$ cat config.mk
export PLATFORM = asap7
export DESIGN_NAME = weight_axi_ctrl_flat
export DESIGN_NICKNAME = d
export VERILOG_FILES = /design/src/rtl/weight_axi_ctrl_if.sv /design/src/rtl/weight_axi_ctrl.sv /design/src/flat_wrapper.sv
export SDC_FILE = /design/constraint.sdc
export NUM_CORES = 1
export LEC_CHECK = 0
export BUFFER_PORTS_ARGS = -buffer_cell BUFx2_ASAP7_75t_R
export CORE_AREA = 1.2 1.2 14 14.2
export CORNER = WC
export DETAILED_ROUTE_END_ITERATION = 12
export DIE_AREA = 0 0 15.2 15.4
export PLACE_DENSITY = 0.85
export SYNTH_ARGS = -nofsm -noshare
export SYNTH_HDL_FRONTEND = slang
export SYNTH_SLANG_ARGS = --single-unit
$ cat constraint.sdc
# times in ps, capacitances in fF
create_clock -name clk -period 600 [get_ports clk]
set_input_delay 60 -clock clk [delete_from_list [all_inputs] [get_ports clk]]
set_output_delay 60 -clock clk [all_outputs]
set_load 2 [all_outputs]
$ cat src/rtl/weight_axi_ctrl_if.sv
// AXI4-Lite host port of weight_axi_ctrl: slave modport for the controller,
// master modport for whatever drives it.
interface weight_axi_ctrl_if;
    logic [31:0] s_axi_awaddr;
    logic        s_axi_awvalid;
    logic        s_axi_awready;
    logic [31:0] s_axi_wdata;
    logic        s_axi_wvalid;
    logic        s_axi_wready;
    logic [1:0]  s_axi_bresp;
    logic        s_axi_bvalid;
    logic        s_axi_bready;
    logic [31:0] s_axi_araddr;
    logic        s_axi_arvalid;
    logic        s_axi_arready;
    logic [31:0] s_axi_rdata;
    logic [1:0]  s_axi_rresp;
    logic        s_axi_rvalid;
    logic        s_axi_rready;

    modport slave (
        input  s_axi_awaddr, s_axi_awvalid, s_axi_wdata, s_axi_wvalid, s_axi_bready,
               s_axi_araddr, s_axi_arvalid, s_axi_rready,
        output s_axi_awready, s_axi_wready, s_axi_bresp, s_axi_bvalid,
               s_axi_arready, s_axi_rdata, s_axi_rresp, s_axi_rvalid
    );

    modport master (
        output s_axi_awaddr, s_axi_awvalid, s_axi_wdata, s_axi_wvalid, s_axi_bready,
               s_axi_araddr, s_axi_arvalid, s_axi_rready,
        input  s_axi_awready, s_axi_wready, s_axi_bresp, s_axi_bvalid,
               s_axi_arready, s_axi_rdata, s_axi_rresp, s_axi_rvalid
    );
endinterface

$ cat src/rtl/weight_axi_ctrl.sv
// AXI4-Lite slave mapping (source, destination) spin addresses onto coupling-matrix
// columns. Define WEIGHT_READBACK_EN to return column read data; otherwise reads return 0.
module weight_axi_ctrl #(
    parameter int N           = 8,
    parameter int NUM_COLS    = N - 1,
    parameter int RD_WAIT_CYC = 2
) (
    input  logic                   clk,
    input  logic                   axi_rstn,
    weight_axi_ctrl_if.slave       axi,
    output logic                   col_wready,
    output logic [NUM_COLS-1:0]    col_wr_match,
    output logic [15:0]            s_addr,
    output logic [15:0]            d_addr,
    output logic [31:0]            col_wdata,
    input  logic [32*NUM_COLS-1:0] col_rdata
);
    localparam int            CW          = (RD_WAIT_CYC > 1) ? $clog2(RD_WAIT_CYC) : 1;
    localparam logic [CW-1:0] CNT_LAST    = CW'(RD_WAIT_CYC - 1);
    localparam logic [15:0]   N16         = 16'(N);
    localparam logic [16:0]   N17         = 17'(N);
    localparam logic [1:0]    RESP_OKAY   = 2'b00;
    localparam logic [1:0]    RESP_SLVERR = 2'b10;

    typedef enum logic [2:0] {IDLE, WR_PULSE, WR_RESP, RD_WAIT, RD_RESP} state_e;

    state_e        state_q, state_d;
    logic          aw_held_q, aw_held_d, w_held_q, w_held_d;
    logic [CW-1:0] cnt_q, cnt_d;
    logic          awready_q, awready_d, wready_q, wready_d, arready_q, arready_d;
    logic [15:0]   s_addr_q, s_addr_d, d_addr_q, d_addr_d;
    logic [31:0]   col_wdata_q, col_wdata_d, rdata_q, rdata_d, rd_sel;
    logic [1:0]    bresp_q, bresp_d, rresp_q, rresp_d;
    logic          arready_gated, aw_fire, w_fire, ar_fire, rd_last, legal;
    logic [16:0]   k_raw, k_col;
    logic          unused_addr_lsbs;

    assign unused_addr_lsbs = ^{axi.s_axi_awaddr[1:0], axi.s_axi_araddr[1:0]};

    // Column index (d - s - 1) mod N, biased by N so the dividend stays non-negative.
    assign legal = (s_addr_q < N16) && (d_addr_q < N16) && (s_addr_q != d_addr_q);
    assign k_raw = {1'b0, d_addr_q} + N17 - {1'b0, s_addr_q} - 17'd1;
    assign k_col = k_raw % N17;

    // Any pending write-channel valid holds off AR, so a simultaneous write wins.
    assign arready_gated = arready_q && !axi.s_axi_awvalid && !axi.s_axi_wvalid;
    assign aw_fire       = axi.s_axi_awvalid && awready_q;
    assign w_fire        = axi.s_axi_wvalid && wready_q;
    assign ar_fire       = axi.s_axi_arvalid && arready_gated;
    assign rd_last       = (state_q == RD_WAIT) && (cnt_q == CNT_LAST);

`ifdef WEIGHT_READBACK_EN
    always_comb begin
        rd_sel = '0;
        for (int i = 0; i < NUM_COLS; i++) begin
            if (k_col == 17'(i)) rd_sel = col_rdata[32*i +: 32];
        end
    end
`else
    logic unused_col_rdata;
    assign unused_col_rdata = ^col_rdata;
    assign rd_sel = '0;
`endif

    always_ff @(posedge clk or negedge axi_rstn) begin
        if (!axi_rstn) begin
            state_q   <= IDLE;
            aw_held_q <= 1'b0;
            w_held_q  <= 1'b0;
            cnt_q     <= '0;
        end else begin
            state_q   <= state_d;
            aw_held_q <= aw_held_d;
            w_held_q  <= w_held_d;
            cnt_q     <= cnt_d;
        end
    end

    always_comb begin
        state_d   = state_q;
        aw_held_d = aw_held_q;
        w_held_d  = w_held_q;
        cnt_d     = cnt_q;
        case (state_q)
            IDLE: begin
                aw_held_d = aw_held_q || aw_fire;
                w_held_d  = w_held_q || w_fire;
                if (aw_held_d && w_held_d) begin
                    state_d   = WR_PULSE;
                    aw_held_d = 1'b0;
                    w_held_d  = 1'b0;
                end else if (ar_fire) begin
                    state_d = RD_WAIT;
                    cnt_d   = '0;
                end
            end
            WR_PULSE: state_d = WR_RESP;
            WR_RESP:  if (axi.s_axi_bready) state_d = IDLE;
            RD_WAIT:  if (rd_last) state_d = RD_RESP;
                      else         cnt_d   = cnt_q + CW'(1);
            RD_RESP:  if (axi.s_axi_rready) state_d = IDLE;
            default:  state_d = IDLE;
        endcase
    end

    always_comb begin
        col_wready   = 1'b0;
        col_wr_match = '0;
        if (state_q == WR_PULSE && legal) begin
            col_wready = 1'b1;
            for (int i = 0; i < NUM_COLS; i++) col_wr_match[i] = (k_col == 17'(i));
        end
        axi.s_axi_awready = awready_q;
        axi.s_axi_wready  = wready_q;
        axi.s_axi_arready = arready_gated;
        axi.s_axi_bvalid  = (state_q == WR_RESP);
        axi.s_axi_bresp   = bresp_q;
        axi.s_axi_rvalid  = (state_q == RD_RESP);
        axi.s_axi_rdata   = rdata_q;
        axi.s_axi_rresp   = rresp_q;
    end

    always_comb begin
        s_addr_d    = s_addr_q;
        d_addr_d    = d_addr_q;
        col_wdata_d = col_wdata_q;
        bresp_d     = bresp_q;
        rdata_d     = rdata_q;
        rresp_d     = rresp_q;
        if (aw_fire) begin
            s_addr_d = axi.s_axi_awaddr[31:16];
            d_addr_d = {2'b00, axi.s_axi_awaddr[15:2]};
        end else if (ar_fire) begin
            s_addr_d = axi.s_axi_araddr[31:16];
            d_addr_d = {2'b00, axi.s_axi_araddr[15:2]};
        end
        if (w_fire) col_wdata_d = axi.s_axi_wdata;
        if (state_q == WR_PULSE) bresp_d = legal ? RESP_OKAY : RESP_SLVERR;
        if (rd_last) begin
            rdata_d = legal ? rd_sel : '0;
            rresp_d = legal ? RESP_OKAY : RESP_SLVERR;
        end
        awready_d = (state_d == IDLE) && !aw_held_d;
        wready_d  = (state_d == IDLE) && !w_held_d;
        arready_d = (state_d == IDLE) && !aw_held_d && !w_held_d;
    end

    always_ff @(posedge clk or negedge axi_rstn) begin
        if (!axi_rstn) begin
            awready_q   <= 1'b0;
            wready_q    <= 1'b0;
            arready_q   <= 1'b0;
            s_addr_q    <= '0;
            d_addr_q    <= '0;
            col_wdata_q <= '0;
            bresp_q     <= '0;
            rdata_q     <= '0;
            rresp_q     <= '0;
        end else begin
            awready_q   <= awready_d;
            wready_q    <= wready_d;
            arready_q   <= arready_d;
            s_addr_q    <= s_addr_d;
            d_addr_q    <= d_addr_d;
            col_wdata_q <= col_wdata_d;
            bresp_q     <= bresp_d;
            rdata_q     <= rdata_d;
            rresp_q     <= rresp_d;
        end
    end

    assign s_addr    = s_addr_q;
    assign d_addr    = d_addr_q;
    assign col_wdata = col_wdata_q;
endmodule
$ cat src/flat_wrapper.sv
// flat-port wrapper written by rule: the top's interface ports become plain ports
module weight_axi_ctrl_flat 
#(
    parameter int N           = 8,
    parameter int NUM_COLS    = N - 1,
    parameter int RD_WAIT_CYC = 2
)
  (clk, axi_rstn, col_wready, col_wr_match, s_addr, d_addr, col_wdata, col_rdata, axi_s_axi_awaddr, axi_s_axi_awvalid, axi_s_axi_wdata, axi_s_axi_wvalid, axi_s_axi_bready, axi_s_axi_araddr, axi_s_axi_arvalid, axi_s_axi_rready, axi_s_axi_awready, axi_s_axi_wready, axi_s_axi_bresp, axi_s_axi_bvalid, axi_s_axi_arready, axi_s_axi_rdata, axi_s_axi_rresp, axi_s_axi_rvalid);
  weight_axi_ctrl_if axi_i ();
  input  logic clk;
  input  logic axi_rstn;
  output logic col_wready;
  output logic [NUM_COLS-1:0] col_wr_match;
  output logic [15:0] s_addr;
  output logic [15:0] d_addr;
  output logic [31:0] col_wdata;
  input  logic [32*NUM_COLS-1:0] col_rdata;
  input wire logic [$bits(axi_i.s_axi_awaddr)-1:0] axi_s_axi_awaddr;
  input wire logic [$bits(axi_i.s_axi_awvalid)-1:0] axi_s_axi_awvalid;
  input wire logic [$bits(axi_i.s_axi_wdata)-1:0] axi_s_axi_wdata;
  input wire logic [$bits(axi_i.s_axi_wvalid)-1:0] axi_s_axi_wvalid;
  input wire logic [$bits(axi_i.s_axi_bready)-1:0] axi_s_axi_bready;
  input wire logic [$bits(axi_i.s_axi_araddr)-1:0] axi_s_axi_araddr;
  input wire logic [$bits(axi_i.s_axi_arvalid)-1:0] axi_s_axi_arvalid;
  input wire logic [$bits(axi_i.s_axi_rready)-1:0] axi_s_axi_rready;
  output wire logic [$bits(axi_i.s_axi_awready)-1:0] axi_s_axi_awready;
  output wire logic [$bits(axi_i.s_axi_wready)-1:0] axi_s_axi_wready;
  output wire logic [$bits(axi_i.s_axi_bresp)-1:0] axi_s_axi_bresp;
  output wire logic [$bits(axi_i.s_axi_bvalid)-1:0] axi_s_axi_bvalid;
  output wire logic [$bits(axi_i.s_axi_arready)-1:0] axi_s_axi_arready;
  output wire logic [$bits(axi_i.s_axi_rdata)-1:0] axi_s_axi_rdata;
  output wire logic [$bits(axi_i.s_axi_rresp)-1:0] axi_s_axi_rresp;
  output wire logic [$bits(axi_i.s_axi_rvalid)-1:0] axi_s_axi_rvalid;
  assign axi_i.s_axi_awaddr = axi_s_axi_awaddr;
  assign axi_i.s_axi_awvalid = axi_s_axi_awvalid;
  assign axi_i.s_axi_wdata = axi_s_axi_wdata;
  assign axi_i.s_axi_wvalid = axi_s_axi_wvalid;
  assign axi_i.s_axi_bready = axi_s_axi_bready;
  assign axi_i.s_axi_araddr = axi_s_axi_araddr;
  assign axi_i.s_axi_arvalid = axi_s_axi_arvalid;
  assign axi_i.s_axi_rready = axi_s_axi_rready;
  assign axi_s_axi_awready = axi_i.s_axi_awready;
  assign axi_s_axi_wready = axi_i.s_axi_wready;
  assign axi_s_axi_bresp = axi_i.s_axi_bresp;
  assign axi_s_axi_bvalid = axi_i.s_axi_bvalid;
  assign axi_s_axi_arready = axi_i.s_axi_arready;
  assign axi_s_axi_rdata = axi_i.s_axi_rdata;
  assign axi_s_axi_rresp = axi_i.s_axi_rresp;
  assign axi_s_axi_rvalid = axi_i.s_axi_rvalid;
  weight_axi_ctrl #(.N(N), .NUM_COLS(NUM_COLS), .RD_WAIT_CYC(RD_WAIT_CYC)) u_core (.clk(clk), .axi_rstn(axi_rstn), .axi(axi_i), .col_wready(col_wready), .col_wr_match(col_wr_match), .s_addr(s_addr), .d_addr(d_addr), .col_wdata(col_wdata), .col_rdata(col_rdata));
endmodule
# Yosys cells after proc, flatten, opt, wreduce, memory -nomap -nowiden
# Index checks and enable logic that the tools add are counted.
# totals
regBits	77
input_bits	327
out_inout_bits	113
word_cells	78
# op_classes
n_addsub	4
n_lt_le_gt_ge	2
n_eq_ne	14
muxes	21
reduce_logical	25
# op_table
op	count
$mux 16	4
$lt 16x4->1 const B	2
$logic_not 17->1	1
$ne 16x16->1	1
$mux 3	5
$pmux 3 s5	1
$logic_and 1x1->1	13
$eq 3x2->1 const B	4
$eq 3x3->1 const B	4
$mux 1	8
$mux 7	1
$eq 3x1->1 const B	2
$logic_not 3->1	2
$logic_not 1->1	4
$ne 2x2->1 const B	2
$reduce_and 4->1	1
$reduce_bool 2->1	2
$add 3x1->3 const B	1
$sub 3x1->3 const B	1
$sub 3x3->3	1
$logic_or 1x1->1	2
$mux 2	1
$ne 2x1->1 const B	1
$pmux 1 s2	1
$add 1x1->1 const B	1

# Logic depth before layout (Yosys ltp)
# Gate-level depths: netlist of run 1.
# logic_depth
depth_word	10
depth_mapped	6
depth_no_buf	5

# Least setup slack after synthesis of run 1
# Ideal clock, no wire load.
# synth_path
kind	register to output
start	reg u_core.d_addr_q[1] (netlist: u_core.d_addr[1])
end	out col_wr_match[0]
t_arrival_ps	396.2
required_time_ps	540.0
slack_ps	143.8
path_stages_with_launch	7
n_path_buf	1
path_cell_list	DFFASRHQNx1 -> XOR2x2 -> OR5x1 -> OR4x1 -> AND4x2 -> BUFx6f -> AND5x1
# synth_via
elab_chain_cells	5
elab_cells_between_ends	10
cone_classes	3 x add/sub; 1 x order compare; 1 x eq/ne; 1 x mux; 4 x reduce/logical
# synth_lines
item	line_no	source
start, declared	weight_axi_ctrl.sv:31	logic [15:0] s_addr_q, s_addr_d, d_addr_q, d_addr_d;
start signal, assigned	weight_axi_ctrl.sv:164	d_addr_q <= d_addr_d;
$add 3x1->3 or $lt 16x4->1 (tied branches)	weight_axi_ctrl.sv:42, weight_axi_ctrl.sv:41	
$sub 3x3->3 or $logic_and 1x1->1 (tied branches)	weight_axi_ctrl.sv:42, weight_axi_ctrl.sv:41	
$sub 3x1->3 or $logic_and 1x1->1 (tied branches)	weight_axi_ctrl.sv:42, weight_axi_ctrl.sv:41	
$logic_not 17->1 or $logic_and 1x1->1 (tied branches)	weight_axi_ctrl.sv:111, weight_axi_ctrl.sv:109	
$mux 7 (*)	weight_axi_ctrl.sv:109	if (state_q == WR_PULSE && legal) begin
end, declared	flat_wrapper.sv:13	output logic [NUM_COLS-1:0] col_wr_match;
# Mark *: on every way between the ends. The rest lies on a longest branch, timed or not.

# Worst setup path in the final report of run 1
# layout_path
start	reg u_core.d_addr_q[10] (netlist: u_core.d_addr[10])
end	out col_wr_match[0]
# layout_via
elab_chain_cells	5
elab_cells_between_ends	6
cone_classes	1 x order compare; 1 x eq/ne; 1 x mux; 3 x reduce/logical
# layout_lines
item	line_no	source
$lt 16x4->1	weight_axi_ctrl.sv:41	assign legal = (s_addr_q < N16) && (d_addr_q < N16) && (s_addr_q != d_addr_q);
$logic_and 1x1->1	weight_axi_ctrl.sv:41	
$logic_and 1x1->1 (*)	weight_axi_ctrl.sv:41	
$logic_and 1x1->1 (*)	weight_axi_ctrl.sv:109	
$mux 7 (*)	weight_axi_ctrl.sv:109	
# Marked as above.

==> impl_metrics.yaml, run 1 <==
floorplanning:
  initial_core_util_pct: 37.5
  die_area_um2: 234
  die_y_um: 15.4
  die_x_um: 15.2
  core_um2: 162
  rows: 47
  io_pins: 440
critical_path:
  setup.worst_path.end_class: "output port"
  path_buf_inv: 1
  crit_end: "col_wr_match[0]"
  rrSetupSlack_ps: 143
  cp_num_cells: 6
  path_delay_family: "simple AND/OR/NAND/NOR gates"
  worst-setup-path-type: "flip-flop to output port"
  cp-startpoint: "u_core.d_addr[10]"
  arrival_ps: 524
  timing.rr.end: "u_core.d_addr[0]"
  rr_worst_depth: 5
  worstPathMaxFanout: 10
  slowest_stage: "DFFASRHQNx1"
  cp_data_required_time_ps: 540
  crit_chain: "XOR2x2, OR4x2, OR4x1, AND4x2, AND5x1, BUFx2"
  critPathMaxStageDelay_ps: 116
  reg2reg_from: "u_core.axi.s_axi_awready"
  start_kind: "flip-flop"
timing:
  whs_ps: 5.76
  clock_skew_ps: 6.47
  relSlewSlack_pct: 28.9
  fin_crit_ps: 584
  hold_viol_final: 0
  setup_tns_ps: 0
  setup_violations: 0
  drv_slew: 0
  rsz0062_at_grt: "no"
  tightest_slew_ps: 227
  fin_crit_sh_pct: 97.4
  timing.fmax_mhz: 1710
synth:
  ys_types: 31
  synth-async-reset-ratio_pct: 100
  avgSynthCellArea_um2: 0.134
  synthTopCellsByArea: "DFFASRHQNx1, AND3x1, BUFx2"
  syn_area_um2: 60.6
  yosysTopAreaCellShare_pct: 45.6
  yosysWarnings: 1
  synth_area_leader_cell: "DFFASRHQNx1"
  synth_commonest_cells: "INVx1, DFFASRHQNx1, AND3x1, BUFx2, AO21x1"
  synth_seq_cells: 73
  synth_most_common_cell: "INVx1"
  synthCells: 451
  seq_area_frac_synth_pct: 45.6
  synth_flop_cell: "DFFASRHQNx1"
routing:
  wl_m2_um: 584
  drt_first_pass_iters: 6
  wl_per_cell_um: 2.25
  m4_length_um: 362
  num_vias: 5432
  viasPerCell: 6.62
  drt-initial-drc-count: 174
  route.m3.wl_um: 785
  drc: 0
  drtAntennaViolNets: 0
  wl_um: 1850
placed_design:
  io_buffers: 175
  hpwlAfterDp_um: 1430
  place.gp.congestion: 0.569
  place_area_um2: 76.7
pwr:
  powerDensity_nw_per_um2: 8310
  ir_drop_v: 0.00190
  power.leakage_nw: 738
  power_w: 0.000671
cts:
  clk_latency_ps: 91
  htreeDepth: 3
  numClockSinks: 73
  cts.reportedPaths.clkPinSlew_ps: 35
  root_buffer: "BUFx4"
  tritoncts: "done"
  post_cts_resized: 0
  cts_max_path_buffers: 2
  numCtsBuffers: 9
final_layout:
  design_area_um2: 80.8
  area_growth_pct: 33.3
  final_nets: 1050
  drive_above_1_share_pct: 40.8
  diodes: 0
min_path:
  hold_class: "primary input to async pin"
grt:
  grt_pass1_wl_um: 2730
  track_usage_pct: 9.41
  grt_start_max_net_pins: 48
  first_global_vias: 4952
  grt_overflow_total: 0
run:
  cap_violations: 0
outcome:
  status: "complete, no violations"
[worst reg2reg max path: cells and delay by family (launching register included)]
kind	cells	stage delay, ps
simple gates	1	93
compound gates	2	108
buf+inv	2	161
flops	1	89
[through the flow]
stage,instances,utilization [%],setup WS (ps)
6_report,820,50.0,15.9
4_1_cts,814,49.7,2.78
3_5_place_dp,771,47.4,108
2_1_floorplan,558,-,144
3_3_place_gp,771,47.4,110
5_1_grt,820,50.0,3.04
[area by class of cell]
class	instances	area [um^2]
clock inverters	1	0.102
inverters	81	3.56
fillers	831	80.9
clock buffers	14	1.55
well taps	94	2.74
repair buffers	219	16.0
tie cells	109	4.77
multi-input cells	229	24.4
flip-flops and latches	73	27.7
[power breakdown]
group | total, W | switching, W | internal (W) | leakage [nW]
logic | 0.000369 | 0.000187 | 0.000181 | 532
clock network | 0.0000747 | 0.0000381 | 0.0000366 | 27.9
registers | 0.000228 | 0.0000341 | 0.000193 | 178
total | 0.000671 | 0.000260 | 0.000411 | 738
[routing by layer]
metal	track usage [%]	share of wire, %
M5	3.60	6.2
M7	0	0
M6	0	0
M3	16.4	43
M2	19.6	32
M4	7.32	20
[registers in the layout, indices dropped and copies added, names as in the netlist]
name / cells
u_core.col_wdata: 32
u_core.s_addr: 16
u_core.d_addr: 14
u_core.state_q: 3
u_core.arready_q: 1
u_core.aw_held_q: 1
u_core.axi.s_axi_awready: 1
u_core.axi.s_axi_bresp: 1
u_core.axi.s_axi_rresp: 1
u_core.axi.s_axi_wready: 1
u_core.cnt_q: 1
u_core.w_held_q: 1
[cells by family after synthesis]
family,share of synthesized area (%)
buf+inv,13.9
compound gates,19.8
simple gates,15.9
flops,45.6
xor+xnor,4.23
other cells,0.144
fa+ha+maj,0.337
[layout by cell type (no fill, tap or decap), types with 3 or more instances in the layout]
master,n
AND2x2,3
AND3x1,68
AND4x2,5
AND5x1,7
AO21x1,40
AO221x1,29
BUFx2,219
BUFx3,3
BUFx4,9
DFFASRHQNx1,73
INVx1,80
NAND2x1,6
OA211x2,3
OA21x2,30
OR3x1,4
OR4x1,3
TIEHIx1,73
TIELOx1,36
XOR2x2,15
[what timing repair did]
item	in CTS	in global routing
setup endpoints to repair	0	6
hold endpoints to repair	28	4
setup buffers	0	2
hold buffers	28	4
[worst min-delay path by stage]
stage | from | endpoint | slack (ps) | depth (start not counted)
6_report | axi_rstn | u_core.s_addr[13] | 6 | 1
5_1_grt | axi_rstn | u_core.s_addr[13] | 6 | 1
4_1_cts | axi_s_axi_awaddr[7] | u_core.d_addr[5] | 0.5 | 2
3_5_place_dp | u_core.cnt_q | u_core.cnt_q | 88 | 1
3_3_place_gp | u_core.cnt_q | u_core.cnt_q | 87 | 1
2_1_floorplan | axi_rstn | u_core.arready_q | 32 | 0
(Power assumes the default switching activity.)
==> run 2, diff against run 1 <==
--- a/config.mk
+++ b/config.mk
@@ -10,6 +10,7 @@
 export CORNER = WC
 export DETAILED_ROUTE_END_ITERATION = 12
 export DIE_AREA = 0 0 15.2 15.4
+export MAX_ROUTING_LAYER = M5
 export PLACE_DENSITY = 0.85
 export SYNTH_ARGS = -nofsm -noshare
 export SYNTH_HDL_FRONTEND = slang
==> run 2 against run 1 <==
- via count hardly changed
- die area stayed put
- design area stayed put
- setup slack better by 1.6 ps
- wire length is 0.32% higher
- sequential share of layout area stayed put
- flip-flop and latch count stayed put
- fmax is 0.28% higher
- clock-buffer cell count stayed put
- first-iteration DRC count is 35% higher
- non-clock buffer count stayed put
- total power hardly changed
- largest cell class unchanged
- largest power group unchanged
==> impl_metrics.yaml, run 2 (same netlist as run 1, synthesis figures left out) <==
outcome:
  status: "complete, no violations"
critical_path:
  reg2reg_from: "u_core.axi.s_axi_awready"
  cp-startpoint: "u_core.d_addr[10]"
  rrSetupSlack_ps: 141
  crit_end: "col_wr_match[0]"
  arrival_ps: 523
  rr_worst_depth: 5
  setup.worst_path.end_class: "output port"
  worstPathMaxFanout: 10
  cp_data_required_time_ps: 540
  timing.rr.end: "u_core.d_addr[0]"
  worst-setup-path-type: "flip-flop to output port"
  start_kind: "flip-flop"
routing:
  wl_per_cell_um: 2.26
  drc: 0
  drt-initial-drc-count: 235
  num_vias: 5431
  wl_um: 1850
  drtAntennaViolNets: 0
  viasPerCell: 6.62
  drt_first_pass_iters: 4
placed_design:
  hpwlAfterDp_um: 1430
  pre_cts_slack_ps: 108
  place.gp.congestion: 0.616
  io_buffers: 175
final_layout:
  diodes: 0
  fill_cells: 831
  area_growth_pct: 33.3
  final_common_cell: "BUFx2"
  final_nets: 1050
  largest_register_ffs: 32
  layout.core_utilization_pct: 50.0
  drive_above_1_share_pct: 40.8
  layout_common_cells: "BUFx2, INVx1, DFFASRHQNx1, TIEHIx1, AND3x1"
timing:
  clock_skew_ps: 6.61
  hold_viol_final: 0
  relSlewSlack_pct: 28.5
  rsz0062_at_grt: "no"
  worst_slack_ps: 17.5
  tightest_slew_ps: 229
  fin_crit_ps: 582
  setup_tns_ps: 0
  setup_violations: 0
  timing.fmax_mhz: 1720
  fin_crit_sh_pct: 97.1
  drv_slew: 0
cts:
  numCtsBuffers: 9
  htreeDepth: 3
  cts.reportedPaths.clkPinSlew_ps: 36
  root_buffer: "BUFx4"
  clk_latency_ps: 91
  numClockSinks: 73
  cts_max_path_buffers: 2
  tritoncts: "done"
grt:
  grt_pass1_wl_um: 2720
  track_usage_pct: 12.2
  first_global_vias: 4973
  grt_start_max_net_pins: 48
  grt_overflow_total: 0
floorplanning:
  core_um2: 162
  initial_core_util_pct: 37.5
  die_x_um: 15.2
  rows: 47
  io_pins: 440
  die_area_um2: 234
  die_y_um: 15.4
run:
  cap_violations: 0
pwr:
  power.leakage_nw: 738
  ir_drop_v: 0.00191
  power_w: 0.000672
  powerDensity_nw_per_um2: 8320
min_path:
  hold_class: "primary input to async pin"
## run 2: cell counts in the layout (fill, tap and decap cells not counted)
No cell type changed its count.
## run 2: worst max-delay path: stages, from the launching register on
cell and delay (ps):
DFFASRHQNx1 116, XOR2x2 53, OR4x2 69, OR4x1 60
AND4x2 48, AND5x1 48, BUFx2 34
## run 2: through the flow
step | std cells | hold WS (ps) | cell area, um^2
after floorplan | 558 | 31.8 | 65.3
after global placement | 771 | 86.7 | 76.7
after detailed placement | 771 | 87.5 | 76.7
after CTS | 814 | 0.523 | 80.4
after global routing | 820 | 6.08 | 80.8
final | 820 | 6.63 | 80.8
## run 2: layout make-up
class | instances | area, um^2 | area share (%)
repair buffers | 219 | 16.0 | 19.8
well taps | 94 | 2.74 | 3.39
multi-input cells | 229 | 24.4 | 30.2
tie cells | 109 | 4.77 | 5.90
clock buffers | 14 | 1.55 | 1.91
flip-flops and latches | 73 | 27.7 | 34.2
inverters | 81 | 3.56 | 4.40
clock inverters | 1 | 0.102 | 0.126
## run 2: worst min path at each step
stage / from / endpoint / slack, ps / depth (start not counted)
floorplan: axi_rstn / u_core.arready_q / 32 / 0
global placement: u_core.cnt_q / u_core.cnt_q / 87 / 1
detailed placement: u_core.cnt_q / u_core.cnt_q / 88 / 1
CTS: axi_s_axi_awaddr[7] / u_core.d_addr[5] / 0.5 / 2
global route: axi_rstn / u_core.s_addr[13] / 6 / 1
finish: axi_rstn / u_core.s_addr[13] / 7 / 1
## run 2: where the power goes
group	switching [W]	leakage [nW]	total, W	internal (W)
Combinational	0.000188	532	0.000370	0.000181
Sequential	0.0000342	178	0.000228	0.000193
Clock	0.0000381	27.9	0.0000747	0.0000366
## run 2: routing by layer
metal  up-vias  wire [um]  GRT usage (%)
M4         130        348           7.30
M6           0          0              -
M7           -          0              -
M3         534        789           16.2
M2        2839        597           19.6
M5           0        118           3.78
M1        1928          -              -
## run 2: timing repair
action,in CTS,in global routing
gates resized for setup,0,0
setup endpoints to repair,0,6
hold buffers,28,4
hold endpoints to repair,28,4
setup buffers,0,2
